<file path="src/rtl/yapp_pkg.sv">
// Shared YAPP definitions: header layout, length limit, framer state
// encoding and the running-parity helper used by the packet framer.
package yapp_pkg;

    localparam int YAPP_MAX_LEN = 63;
    localparam int YAPP_LEN_W   = 6;

    // Header byte as it appears on the wire: length in the upper six bits,
    // destination channel in the lower two.
    typedef struct packed {
        logic [5:0] len;
        logic [1:0] addr;
    } yapp_hdr_t;

    typedef enum logic [2:0] {
        IDLE,
        LOAD,
        HDR,
        PAYLOAD,
        PARITY,
        GAP
    } yapp_framer_state_e;

    // Fold one more byte into a running even-parity (XOR) accumulator.
    function automatic logic [7:0] yapp_parity(input logic [7:0] acc, input logic [7:0] data);
        return acc ^ data;
    endfunction

endpackage

</file>
<file path="src/rtl/yapp_pkt_buf.sv">
// Payload store for the framer: DEPTH x 8 register file with one
// synchronous write port and one combinational read port. No reset, the
// contents are only meaningful after a LOAD phase has filled them.
module yapp_pkt_buf #(
    parameter int DEPTH = 64,
    parameter int AW    = 6
) (
    input  logic          clock,
    input  logic          i_wrEn,
    input  logic [AW-1:0] i_wrAddr,
    input  logic [7:0]    i_wrData,
    input  logic [AW-1:0] i_rdAddr,
    output logic [7:0]    o_rdData
);

    logic [7:0] r_mem [DEPTH];

    // Write the accepted payload byte into its slot
    always_ff @(posedge clock) begin
        if (i_wrEn) begin
            r_mem[i_wrAddr] <= i_wrData;
        end
    end

    assign o_rdData = r_mem[i_rdAddr];

endmodule

</file>
<file path="src/rtl/yapp_pkt_framer.sv">
// Store-and-forward YAPP packet source feeding the router input port.
// Collects a descriptor and the full payload, then emits header, payload
// and parity as one contiguous burst honouring in_suspend back-pressure.
// Optional feature macro: YAPP_FRAMER_ERR_INJ_EN adds req_bad_parity,
// which inverts the emitted parity byte of the packet it is latched with.
module yapp_pkt_framer
    import yapp_pkg::*;
#(
    parameter int MAX_LEN    = YAPP_MAX_LEN,
    parameter int GAP_CYCLES = 1
) (
    input  logic       clock,
    input  logic       reset,
`ifdef YAPP_FRAMER_ERR_INJ_EN
    input  logic       req_bad_parity,
`endif
    input  logic       req_valid,
    output logic       req_ready,
    input  logic [1:0] req_addr,
    input  logic [5:0] req_len,
    input  logic       pl_valid,
    output logic       pl_ready,
    input  logic [7:0] pl_data,
    output logic [7:0] in_data,
    output logic       in_data_vld,
    input  logic       in_suspend,
    output logic       busy,
    output logic       pkt_sent,
    output logic       len_err,
    output logic [7:0] pkt_count
);

    localparam logic [2:0] GAP_LAST = 3'(GAP_CYCLES - 1);

    yapp_framer_state_e    r_state;
    yapp_hdr_t             r_hdr;
    logic [7:0]            r_parity;
    logic [YAPP_LEN_W-1:0] r_wrIdx;
    logic [YAPP_LEN_W-1:0] r_rdIdx;
    logic [2:0]            r_gapCnt;
    logic [7:0]            r_inData;
    logic                  r_inDataVld;
    logic                  r_pktSent;
    logic                  r_lenErr;
    logic [7:0]            r_pktCount;

    logic                  w_plFire;
    logic                  w_xfer;
    logic [7:0]            w_rdData;
    logic [7:0]            w_parOut;

`ifdef YAPP_FRAMER_ERR_INJ_EN
    logic                  r_badPar;

    assign w_parOut = r_parity ^ {8{r_badPar}};
`else
    assign w_parOut = r_parity;
`endif

    // Handshake ready signals decode straight from state; req_ready is
    // also held low while reset is asserted.
    assign req_ready = (r_state == IDLE) && !reset;
    assign pl_ready  = (r_state == LOAD);
    assign busy      = (r_state != IDLE);

    assign w_plFire  = pl_valid && (r_state == LOAD);
    assign w_xfer    = r_inDataVld && !in_suspend;

    assign in_data     = r_inData;
    assign in_data_vld = r_inDataVld;
    assign pkt_sent    = r_pktSent;
    assign len_err     = r_lenErr;
    assign pkt_count   = r_pktCount;

    yapp_pkt_buf #(
        .DEPTH (MAX_LEN + 1),
        .AW    (YAPP_LEN_W)
    ) u_buf (
        .clock    (clock),
        .i_wrEn   (w_plFire),
        .i_wrAddr (r_wrIdx),
        .i_wrData (pl_data),
        .i_rdAddr (r_rdIdx),
        .o_rdData (w_rdData)
    );

    // Framer FSM: descriptor intake, payload buffering, burst emission
    // under back-pressure, and the inter-packet gap
    always_ff @(posedge clock or posedge reset) begin
        if (reset) begin
            r_state     <= IDLE;
            r_hdr       <= '0;
            r_parity    <= 8'h00;
            r_wrIdx     <= '0;
            r_rdIdx     <= '0;
            r_gapCnt    <= 3'd0;
            r_inData    <= 8'h00;
            r_inDataVld <= 1'b0;
            r_pktSent   <= 1'b0;
            r_lenErr    <= 1'b0;
            r_pktCount  <= 8'h00;
`ifdef YAPP_FRAMER_ERR_INJ_EN
            r_badPar    <= 1'b0;
`endif
        end else begin
            r_pktSent <= 1'b0;
            r_lenErr  <= 1'b0;
            case (r_state)
                IDLE: begin
                    if (req_valid) begin
                        if (req_len == 6'd0) begin
                            r_lenErr <= 1'b1;
                        end else begin
                            r_hdr.len  <= req_len;
                            r_hdr.addr <= req_addr;
                            r_parity   <= {req_len, req_addr};
                            r_wrIdx    <= '0;
                            r_rdIdx    <= '0;
`ifdef YAPP_FRAMER_ERR_INJ_EN
                            r_badPar   <= req_bad_parity;
`endif
                            r_state    <= LOAD;
                        end
                    end
                end
                LOAD: begin
                    if (pl_valid) begin
                        r_wrIdx  <= r_wrIdx + 6'd1;
                        r_parity <= yapp_parity(r_parity, pl_data);
                        if (r_wrIdx == r_hdr.len - 6'd1) begin
                            r_inData    <= r_hdr;
                            r_inDataVld <= 1'b1;
                            r_state     <= HDR;
                        end
                    end
                end
                HDR: begin
                    if (w_xfer) begin
                        r_inData <= w_rdData;
                        r_rdIdx  <= r_rdIdx + 6'd1;
                        r_state  <= PAYLOAD;
                    end
                end
                PAYLOAD: begin
                    if (w_xfer) begin
                        if (r_rdIdx == r_hdr.len) begin
                            r_inData <= w_parOut;
                            r_state  <= PARITY;
                        end else begin
                            r_inData <= w_rdData;
                            r_rdIdx  <= r_rdIdx + 6'd1;
                        end
                    end
                end
                PARITY: begin
                    if (w_xfer) begin
                        r_inData    <= 8'h00;
                        r_inDataVld <= 1'b0;
                        r_pktSent   <= 1'b1;
                        r_pktCount  <= r_pktCount + 8'd1;
                        r_gapCnt    <= 3'd0;
                        r_state     <= GAP;
                    end
                end
                GAP: begin
                    if (r_gapCnt == GAP_LAST) begin
                        r_state <= IDLE;
                    end else begin
                        r_gapCnt <= r_gapCnt + 3'd1;
                    end
                end
                default: begin
                    r_state <= IDLE;
                end
            endcase
        end
    end

endmodule

</file>
<file path="config.mk">
export PLATFORM = ihp-sg13g2
export DESIGN_NAME = yapp_pkt_framer
export DESIGN_NICKNAME = d
export VERILOG_FILES = /design/src/rtl/yapp_pkg.sv /design/src/rtl/yapp_pkt_buf.sv /design/src/rtl/yapp_pkt_framer.sv
export SDC_FILE = /design/constraint.sdc
export NUM_CORES = 1
export LEC_CHECK = 0
export ABC_AREA = 1
export BUFFER_PORTS_ARGS = -buffer_cell sg13g2_buf_4
export CAP_MARGIN = 10
export CORE_MARGIN = 17
export CORE_UTILIZATION = 62
export DETAILED_ROUTE_END_ITERATION = 8
export HOLD_SLACK_MARGIN = 0.1
export PLACE_DENSITY = 0.82
export SYNTH_ARGS = -nofsm -noshare
export SYNTH_HDL_FRONTEND = slang
export SYNTH_SLANG_ARGS = --single-unit
</file>
<file path="constraint.sdc">
create_clock -name clock -period 1.3 [get_ports clock]
set_input_delay 0.065 -clock clock [delete_from_list [all_inputs] [get_ports clock]]
set_output_delay 0.065 -clock clock [all_outputs]
set_load 0.05 [all_outputs]
</file>
==> results.json, run 1 <==
{
  "status": "complete, but fails checks",
  "violations": "fanout limit, setup timing",
  "wl_mm": 169.4,
  "portBuffers": 42,
  "power_uw": 60530,
  "drive_gt1_share_pct": 21.06,
  "critPathMaxFanout": 8,
  "holdPathEnd": "u_buf.r_mem[16][4]",
  "crit_path_cell_trace": "buf_2, nor3_2, buf_2, nor2_1, o21ai_1, nand2_1, nand3_1, nand2_2, nand3_1, buf_4, buf_1, nor2b_2, a21oi_1",
  "hold_depth": 2,
  "cap_violations": 0,
  "viasPerCell": 7.289,
  "drt_first_pass_iters": 7,
  "start_util_pct": 63.30,
  "arrival_ps": 2070,
  "drv_slew": 0,
  "row_count": 75,
  "antenna_found_initial": 0,
  "numCtsBuffers": 88,
  "syn2layout_area_growth_pct": 33.02,
  "setup_violations": 555,
  "hp-class": "reg -> reg",
  "grt.total_usage_pct": 16.68,
  "design.portCount": 43,
  "crit_path_top_delay_cell": "dfrbpq_2",
  "synth_comb_area_leader": "simple AND/OR/NAND/NOR gates",
  "synth_area_sq_um": 51680,
  "die_w_um": 322.7,
  "vias": 31523,
  "cts_max_path_buffers": 3,
  "num_tap_cells": 0,
  "cts_tree": "built",
  "min_period_ps": 1867,
  "worstHoldStart": "u_buf.r_mem[16][4]",
  "timing.hold.ws_ps": 280.6,
  "synth.area.mux_share_pct": 0,
  "worst_slew_pin_slew_ps": 420.3,
  "reg2reg_depth": 13,
  "peakVddDrop_mv": 20.05,
  "drv_fanout": 1,
  "p_per_area_nw_per_um2": 880.4,
  "skew_ps": 19.35,
  "synth_compound_area_share_pct": 13.24,
  "startpoint_type": "flop",
  "post-route-util_pct": 84.20,
  "hold_violations": 0,
  "dieHeight_um": 322.7,
  "dp_hpwl_mm": 91.28,
  "rsz0062_at_grt": "yes",
  "grt_max_degree": 17,
  "cts.sinks": 565,
  "ys_seq_area_share_pct": 53.56,
  "worst_slack_ps": -566.9,
  "gp_congestion": 0.5694,
  "cts_root_buffer": "buf_16",
  "p_leak_uw": 1.548,
  "grt_pass1_vias": 26589,
  "r2r_slack_ps": -570,
  "netlist_instances": 3280,
  "yosysWarnings": 1,
  "critPathRequiredTime_ps": 1510,
  "clkTransAtPathRegs_ps": 30,
  "grt-ovfl-total": 0,
  "cp_slowest_stage_delay_ps": 210,
  "finalNetCount": 4338,
  "ys_types": 30,
  "path_class": "reg -> reg",
  "clock_latency_ps": 340,
  "ys_ff_latch": 565,
  "synth-simple-area-share_pct": 23.52,
  "worstSetupEndpointType": "flop",
  "drtAntennaViolNets": 0,
  "core-area_sq_um": 81650,
  "worstReg2RegStart": "r_hdr[3]",
  "drt_iter0_markers": 3957,
  "fmax_mhz": 535.7,
  "die-area_sq_um": 104100,
  "drc": 0,
  "synth_area_per_cell_sq_um": 15.76,
  "relSlewSlack_pct": 83.24,
  "post-route-period-util_pct": 143.6,
  "synth_xor_area_share_pct": 0.5055,
  "reg2reg_to": "in_data[5]",
  "n_antenna_cell": 0,
  "htree_num_levels": 4,
  "wire_per_inst_um": 39.16,
  "grt_pass1_wl_mm": 202.0
}
-- cell families after synthesis --
logic type      Yosys count
compound gates          749
xor+xnor                 18
flops                   565
simple gates           1519
other cells               1
buf+inv                 428
-- report_power, final --
group          internal, uW  switching, uW  total [uW]
clock network         10900           5800       16700
registers             25400            891       26300
logic                  6860          10700       17600
total                 43100          17400       60500
-- cells in the final DEF, fill, tap and decap left out --
cell / n
o21ai_1: 564
nor3_1: 18
buf_4: 113
and2_1: 7
nand2b_2: 1
nand2_2: 201
a21oi_2: 24
buf_8: 227
inv_1: 86
dfrbpq_1: 556
and2_2: 1
inv_2: 9
inv_8: 5
nor3_2: 12
tiehi: 512
buf_16: 136
dfrbpq_2: 9
xor2_1: 5
nand3b_1: 2
dlygate4sd3_1: 21
nor2b_1: 43
nand4_1: 2
a221oi_1: 3
nand2b_1: 189
nor2_2: 34
a21o_1: 1
buf_1: 247
a22oi_1: 16
buf_2: 115
inv_4: 3
nand2_1: 640
nand3_1: 281
nor2b_2: 21
nor2_1: 67
a21oi_1: 141
xnor2_1: 13
-- repair_timing --
item	4_1_cts	5_1_grt
setup buffers	30	68
endpoints found under the setup margin	265	550
resized for setup	234	412
pin swaps	76	87
hold buffers	21	0
endpoints found under the hold margin	26	0
-- final cells by class --
class	instances	area, sq um
Clock buffer	98	4424
Multi-Input combinational cell	2286	20340
Tie cell	512	3716
Inverter	103	656.8
Sequential cell	565	27700
Fill cell	2228	12900
Timing Repair Buffer	761	11920
-- per-layer routing --
| layer | GRT usage [%] | vias up | routed length, um |
|---|---|---|---|
| Metal3 | 24.01 | 3800 | 61820 |
| Metal2 | 42.06 | 14776 | 71920 |
| Metal5 | 0.1022 | - | 1775 |
| Metal4 | 2.597 | 171 | 33870 |
| Metal1 | - | 12776 | - |
-- flip-flops by register name, indices dropped and copies added, names as in the netlist, 6 cells and up --
| register | count |
|---|---|
| r_parity | 8 |
| u_buf.r_mem | 512 |
| r_rdIdx | 6 |
| in_data | 8 |
| pkt_count | 8 |
| r_wrIdx | 6 |
| r_hdr | 8 |
-- how the worst max path moves through the flow --
| stage | startpoint | to | cells after the start |
|---|---|---|---|
| floorplan | in_data_vld | pkt_count[7] | 9 |
| global placement | r_rdIdx[0] | in_data[0] | 13 |
| detailed placement | r_rdIdx[1] | in_data[7] | 14 |
| CTS | r_rdIdx[0] | in_data[2] | 12 |
| global route | r_hdr[3] | in_data[5] | 13 |
| finish | r_hdr[3] | in_data[5] | 13 |
-- through the flow --
stage / cell area (sq um) / setup TNS, ps / setup slack (ps) / cells
4_1_cts: 65530 / -4275 / -264.0 / 4265
6_report: 68750 / -88350 / -566.9 / 4325
3_5_place_dp: 59170 / -17030 / -532.0 / 4123
2_1_floorplan: 55390 / 0 / 15.19 / 3791
3_3_place_gp: 59160 / -12770 / -388.1 / 4121
5_1_grt: 68750 / -113810 / -550.3 / 4325
-- cell usage after synthesis, drive strengths merged --
cell    instances  share of area [%]
inv           103                1.2
nand2         841                 12
o21ai         564                9.9
nor3           30               0.55
nor2b          64                1.2
nand3         281                4.9
dfrbpq        565                 54
and2            8               0.14
nor2          101                1.4
a21o            1              0.025
a22oi          16               0.34
xor2            5               0.14
xnor2          13               0.37
nand2b        190                3.3
nand4           2              0.042
nand3b          2              0.049
buf           325                8.0
tiehi           1              0.014
a21oi         165                2.9
a221oi          3              0.084
-- worst max-delay path, delay by kind of cell, from the launching register on --
| kind | cells | cell delay (ps) |
|---|---|---|
| buf+inv | 4 | 440 |
| compound gates | 2 | 240 |
| simple gates | 7 | 820 |
| flops | 1 | 210 |
Note: power is estimated with default switching activity, not from simulation.
==> run 2: changes to the inputs <==
--- a/config.mk
+++ b/config.mk
@@ -6,7 +6,7 @@
 export NUM_CORES = 1
 export LEC_CHECK = 0
 export ABC_AREA = 1
-export BUFFER_PORTS_ARGS = -buffer_cell sg13g2_buf_4
+export BUFFER_PORTS_ARGS = -buffer_cell sg13g2_buf_2
 export CAP_MARGIN = 10
 export CORE_MARGIN = 17
 export CORE_UTILIZATION = 62
==> run 2 against run 1 <==
  * Clock power about the same
  * Clock skew about the same
  * The flow still finishes with violations (fanout limit, setup timing)
  * Sequential share of layout area is 0.28 points higher
  * Register-to-register slack improved by 60 ps
  * Highest routed layer unchanged
==> results.json, run 2 (synthesis results as in run 1) <==
{
  "grt_pass1_wl_mm": 200.3,
  "post-route-period-util_pct": 139.2,
  "worst_slew_pin_slew_ps": 373.1,
  "dp_hpwl_mm": 87.33,
  "dp_slack_ps": -396.5,
  "drt_first_pass_iters": 5,
  "crit_path_top_delay_cell": "dfrbpq_2",
  "grtUsagemetal3_pct": 23.89,
  "viasPerCell": 7.194,
  "drt_iter0_markers": 4207,
  "design.portCount": 43,
  "drive_gt1_share_pct": 21.26,
  "min_period_ps": 1809,
  "drc": 0,
  "final_cell_mix": "nand2_1, o21ai_1, dfrbpq_1, tiehi, nand3_1",
  "relSlewSlack_pct": 85.12,
  "wl_metal3_mm": 61.26,
  "drtAntennaViolNets": 0,
  "layout.cells.non_filler": 4323,
  "peakVddDrop_mv": 22.55,
  "die_w_um": 322.7,
  "final_common_cell": "nand2_1",
  "htree_num_levels": 4,
  "startpoint": "r_rdIdx[0]",
  "setup_violations": 554,
  "routed-wl-metal4_mm": 34.03,
  "worst_slack_ps": -509.3,
  "worstHoldStart": "in_suspend",
  "hp-class": "in -> reg",
  "power_uw": 60410,
  "fillCellCount": 2249,
  "grt.total_usage_pct": 16.67,
  "grt.busiest_layer": "Metal2",
  "cts_root_buffer": "buf_16",
  "dp.cells": 4108,
  "largest_reg_flops": 512,
  "critPathMaxFanout": 8,
  "numCtsBuffers": 88,
  "cts_max_path_buffers": 3,
  "wl_mm": 167.7,
  "finalNetCount": 4336,
  "wire_per_inst_um": 38.79,
  "syn2layout_area_growth_pct": 32.12,
  "grt_max_degree": 17,
  "crit_path_cell_trace": "buf_8, buf_4, buf_8, buf_8, buf_2, nand3_1, nand2_1, nor2_1, nand2_1, nand3_1, nand3_1, nand2_1, nand2_1, nand3_1, a21oi_2",
  "critPathRequiredTime_ps": 1510,
  "grt-ovfl-total": 0,
  "skew_ps": 19.08,
  "drv_slew": 0,
  "n_antenna_cell": 0,
  "final.setup.tns_ps": -88250,
  "clkTransAtPathRegs_ps": 30,
  "start_util_pct": 63.30,
  "metal2_length_mm": 71.15,
  "fmax_mhz": 552.7,
  "clock_latency_ps": 340,
  "cp_slowest_stage_delay_ps": 210,
  "portBuffers": 42,
  "regMostFlops": "u_buf.r_mem",
  "worstSetupEndpointType": "flop",
  "status": "complete, but fails checks",
  "gp_congestion": 0.5249,
  "vias": 31100,
  "grt_use_metal4_pct": 2.919,
  "antenna_found_initial": 0,
  "timing.hold.ws_ps": 253.0,
  "num_tap_cells": 0,
  "worstReg2RegStart": "r_rdIdx[0]",
  "rsz0062_at_grt": "yes",
  "arrival_ps": 2020,
  "hold_violations": 0,
  "drv_fanout": 1,
  "p_per_area_nw_per_um2": 884.7,
  "startpoint_type": "flop",
  "core-area_sq_um": 81650,
  "cap_violations": 0,
  "r2r_slack_ps": -510,
  "dieHeight_um": 322.7,
  "p_leak_uw": 1.564,
  "metal2_usage_pct": 41.97,
  "die-area_sq_um": 104100,
  "row_count": 75,
  "violations": "fanout limit, setup timing",
  "path_class": "reg -> reg",
  "cts_tree": "built",
  "grt_pass1_vias": 26192,
  "cts.sinks": 565
}
run 2: area by class of cell:
class                   instances  area, sq um  area share [%]
flip-flops and latches        565        27700           40.56
multi-input cells            2286        20380           29.84
repair buffers                759        11370           16.65
clock buffers                  98         4424           6.478
tie cells                     512         3716           5.442
inverters                     103        698.5           1.023
run 2: worst max-delay path, delay by kind of cell, from the launching register on:
kind                   cells  cell delay, ps
AO/OA/AOI/OAI              1              80
flip-flops                 1             210
AND/OR/NAND/NOR            9             860
buffers and inverters      5             540
run 2: report_power, final:
| part | total [uW] | switching, uW | internal (uW) |
|---|---|---|---|
| sequential | 26300 | 882 | 25400 |
| combinational | 17300 | 10800 | 6530 |
| clock | 16800 | 5900 | 10900 |
| total | 60400 | 17600 | 42800 |
run 2: timing repair:
action	in CTS	in global routing
resized for setup	270	403
hold buffers	19	0
endpoints found under the setup margin	218	564
pin swaps	48	78
setup buffers	70	56
hold endpoints to repair	36	0
run 2: layer usage:
layer,vias to the layer above,share of wire (%)
Metal4,210,20
Metal1,12767,-
Metal3,3656,37
Metal5,-,0.74
Metal2,14467,42
run 2: final timing paths:
kind	end	depth (start not counted)
max	in_data[3]	15
min	pkt_sent	6
max reg2reg	in_data[3]	15
min reg2reg	u_buf.r_mem[16][1]	2
max in group asynchronous	r_hdr[2]	5
min in group asynchronous	pkt_count[0]	3
run 2: stage by stage:
stage,instance area (sq um),utilization [%]
4_1_cts,65380,80.08
6_report,68280,83.63
3_3_place_gp,58560,71.72
3_5_place_dp,58570,71.73
5_1_grt,68280,83.63
2_1_floorplan,55390,-
==> run 3: changes to the inputs <==
--- a/config.mk
+++ b/config.mk
@@ -9,10 +9,9 @@
 export BUFFER_PORTS_ARGS = -buffer_cell sg13g2_buf_2
 export CAP_MARGIN = 10
 export CORE_MARGIN = 17
-export CORE_UTILIZATION = 62
+export CORE_UTILIZATION = 35
 export DETAILED_ROUTE_END_ITERATION = 8
 export HOLD_SLACK_MARGIN = 0.1
-export PLACE_DENSITY = 0.82
 export SYNTH_ARGS = -nofsm -noshare
 export SYNTH_HDL_FRONTEND = slang
 export SYNTH_SLANG_ARGS = --single-unit
==> run 3 against run 2 <==
  * The run still ends with fanout limit, setup timing unresolved
  * Maximum frequency grew 16%
  * Sequential share of layout area is 0.25 points higher
  * Sequential power barely moved
  * Clock power is 3% lower
  * Utilization shrank 37 points
  * Hold slack better by 30 ps
  * Cell count decreased by 0.97%
  * Sequential cell count did not move
==> results.json, run 3 (synthesis results as in run 1) <==
{
  "row_count": 101,
  "violations": "fanout limit, setup timing",
  "syn2layout_area_growth_pct": 31.27,
  "p_sw_share_pct": 25.60,
  "sequentialPowerShare_pct": 45.1,
  "num_tap_cells": 0,
  "grt-ovfl-total": 0,
  "start_util_pct": 35.30,
  "design.portCount": 43,
  "clock_latency_ps": 340,
  "critPathRequiredTime_ps": 1510,
  "drive_gt1_share_pct": 19.62,
  "hold_violations": 0,
  "r2r_slack_ps": -260,
  "routed-wl-metal4_mm": 5.230,
  "top_layer": "Metal5",
  "final_cell_mix": "nand2_1, o21ai_1, dfrbpq_1, tiehi, nand3_1",
  "path_class": "reg -> reg",
  "worstHoldStart": "u_buf.r_mem[28][2]",
  "wire_per_inst_um": 28.20,
  "skew_ps": 9.137,
  "dieHeight_um": 418.3,
  "holdPathEnd": "u_buf.r_mem[28][2]",
  "drc": 0,
  "antenna_found_initial": 0,
  "gp_congestion": 0.4886,
  "p_per_area_nw_per_um2": 850.1,
  "wl_metal3_mm": 55.99,
  "hold_depth": 2,
  "n_antenna_cell": 0,
  "status": "complete, but fails checks",
  "cts_max_path_buffers": 3,
  "layout.cells.non_filler": 4281,
  "wl_mm": 120.7,
  "setup_violations": 202,
  "viasPerCell": 5.783,
  "drv_slew": 0,
  "die-area_sq_um": 175000,
  "drt_first_pass_iters": 5,
  "reg2reg_depth": 13,
  "power_frac_comb_pct": 26.5,
  "startpoint_type": "flop",
  "portBuffers": 42,
  "p_leak_uw": 5.425,
  "reg2reg_to": "in_data[5]",
  "cap_violations": 0,
  "power_uw": 57680,
  "dp_slack_ps": -477.3,
  "relSlewSlack_pct": 87.20,
  "hp-class": "reg -> reg",
  "largest_reg_flops": 512,
  "finalNetCount": 4294,
  "die_w_um": 418.3,
  "regMostFlops": "u_buf.r_mem",
  "peakVddDrop_mv": 23.31,
  "arrival_ps": 1780,
  "power_frac_clock_pct": 28.3,
  "worst_slew_pin_slew_ps": 321.0,
  "drt_iter0_markers": 1235,
  "htree_num_levels": 4,
  "vias": 24755,
  "cts_root_buffer": "buf_16",
  "clkTransAtPathRegs_ps": 30,
  "worstReg2RegStart": "r_rdIdx[0]",
  "grt_pass1_vias": 24726,
  "drtAntennaViolNets": 0,
  "post-route-period-util_pct": 120.2,
  "cts_tree": "built",
  "numCtsBuffers": 88,
  "worstSetupEndpointType": "flop",
  "metal2_length_mm": 59.39,
  "critPathMaxFanout": 8,
  "fmax_mhz": 639.8,
  "p_int_uw": 42900,
  "cts.sinks": 565,
  "worst_slack_ps": -262.9,
  "core-area_sq_um": 146400,
  "power.switching_uw": 14770,
  "rsz0062_at_grt": "yes",
  "dp_hpwl_mm": 91.71,
  "final_common_cell": "nand2_1",
  "grt.total_usage_pct": 8.651,
  "grt_pass1_wl_mm": 177.1,
  "min_period_ps": 1563,
  "grt_max_degree": 17,
  "dp.cells": 4124,
  "drv_fanout": 1
}
## run 3: cell count changes in the layout (fill, tap and decap cells not counted), sizes merged
cell,delta
buf,-43
dlygate4sd3,+1
## run 3: layout make-up
| type | instances | area [sq um] |
|---|---|---|
| Timing Repair Buffer | 717 | 11190 |
| Clock buffer | 98 | 4424 |
| Fill cell | 8399 | 78570 |
| Sequential cell | 565 | 27690 |
| Tie cell | 512 | 3716 |
| Inverter | 103 | 655.0 |
| Multi-Input combinational cell | 2286 | 20170 |
## run 3: power by group through the flow
stage | Sequential, uW | Clock [uW] | Combinational (uW)
floorplan | 26100 | 0 | 7450
global placement | 26200 | 0 | 12700
detailed placement | 26200 | 0 | 12800
CTS | 26000 | 16400 | 14100
global route | 26100 | 17100 | 16500
finish | 26000 | 16300 | 15300
## run 3: how the worst max path moves through the flow
stage,start,endpoint,slack (ps),cells past startpoint
floorplan,in_data_vld,pkt_count[7],20,9
detailed placement,r_rdIdx[1],in_data[2],-480,12
global route,r_rdIdx[1],in_data[7],-320,14
CTS,r_rdIdx[0],in_data[2],-220,14
global placement,r_rdIdx[1],in_data[2],-460,12
finish,r_rdIdx[0],in_data[5],-260,13
## run 3: critical path: stages (launching register included)
cell	delay (ps)
dfrbpq_2	260
buf_8	130
buf_16	90
buf_8	90
buf_16	80
nand2b_1	50
nand3_1	50
nand3_1	170
nand2_2	90
nand3_1	170
nand2_1	70
nand2_1	50
nand3_1	60
a21oi_1	80
## run 3: layer usage
| metal | GRT usage (%) | vias to the layer above |
|---|---|---|
| Metal2 | 19.65 | 11411 |
| Metal4 | 0.4412 | 8 |
| Metal5 | 0 | - |
| Metal3 | 14.96 | 655 |
| Metal1 | - | 12681 |
## run 3: repair_timing
item	in CTS	in global routing
gates cloned	0	0
gates resized for setup	334	287
hold endpoints to repair	41	0
pin swaps	70	72
endpoints found under the setup margin	400	541
hold buffers	20	0
setup buffers	25	24
## run 3: per-stage QoR
stage          area, sq um  setup TNS, ps  hold WS, ps  util [%]
2_1_floorplan        55390              0        178.2         -
3_3_place_gp         58620         -17130        267.3     40.04
3_5_place_dp         58620         -22830        274.3     40.04
4_1_cts              65690         -10550        247.0     44.86
5_1_grt              67850         -31130        240.5     46.34
6_report             67850          -8722        282.6     46.34
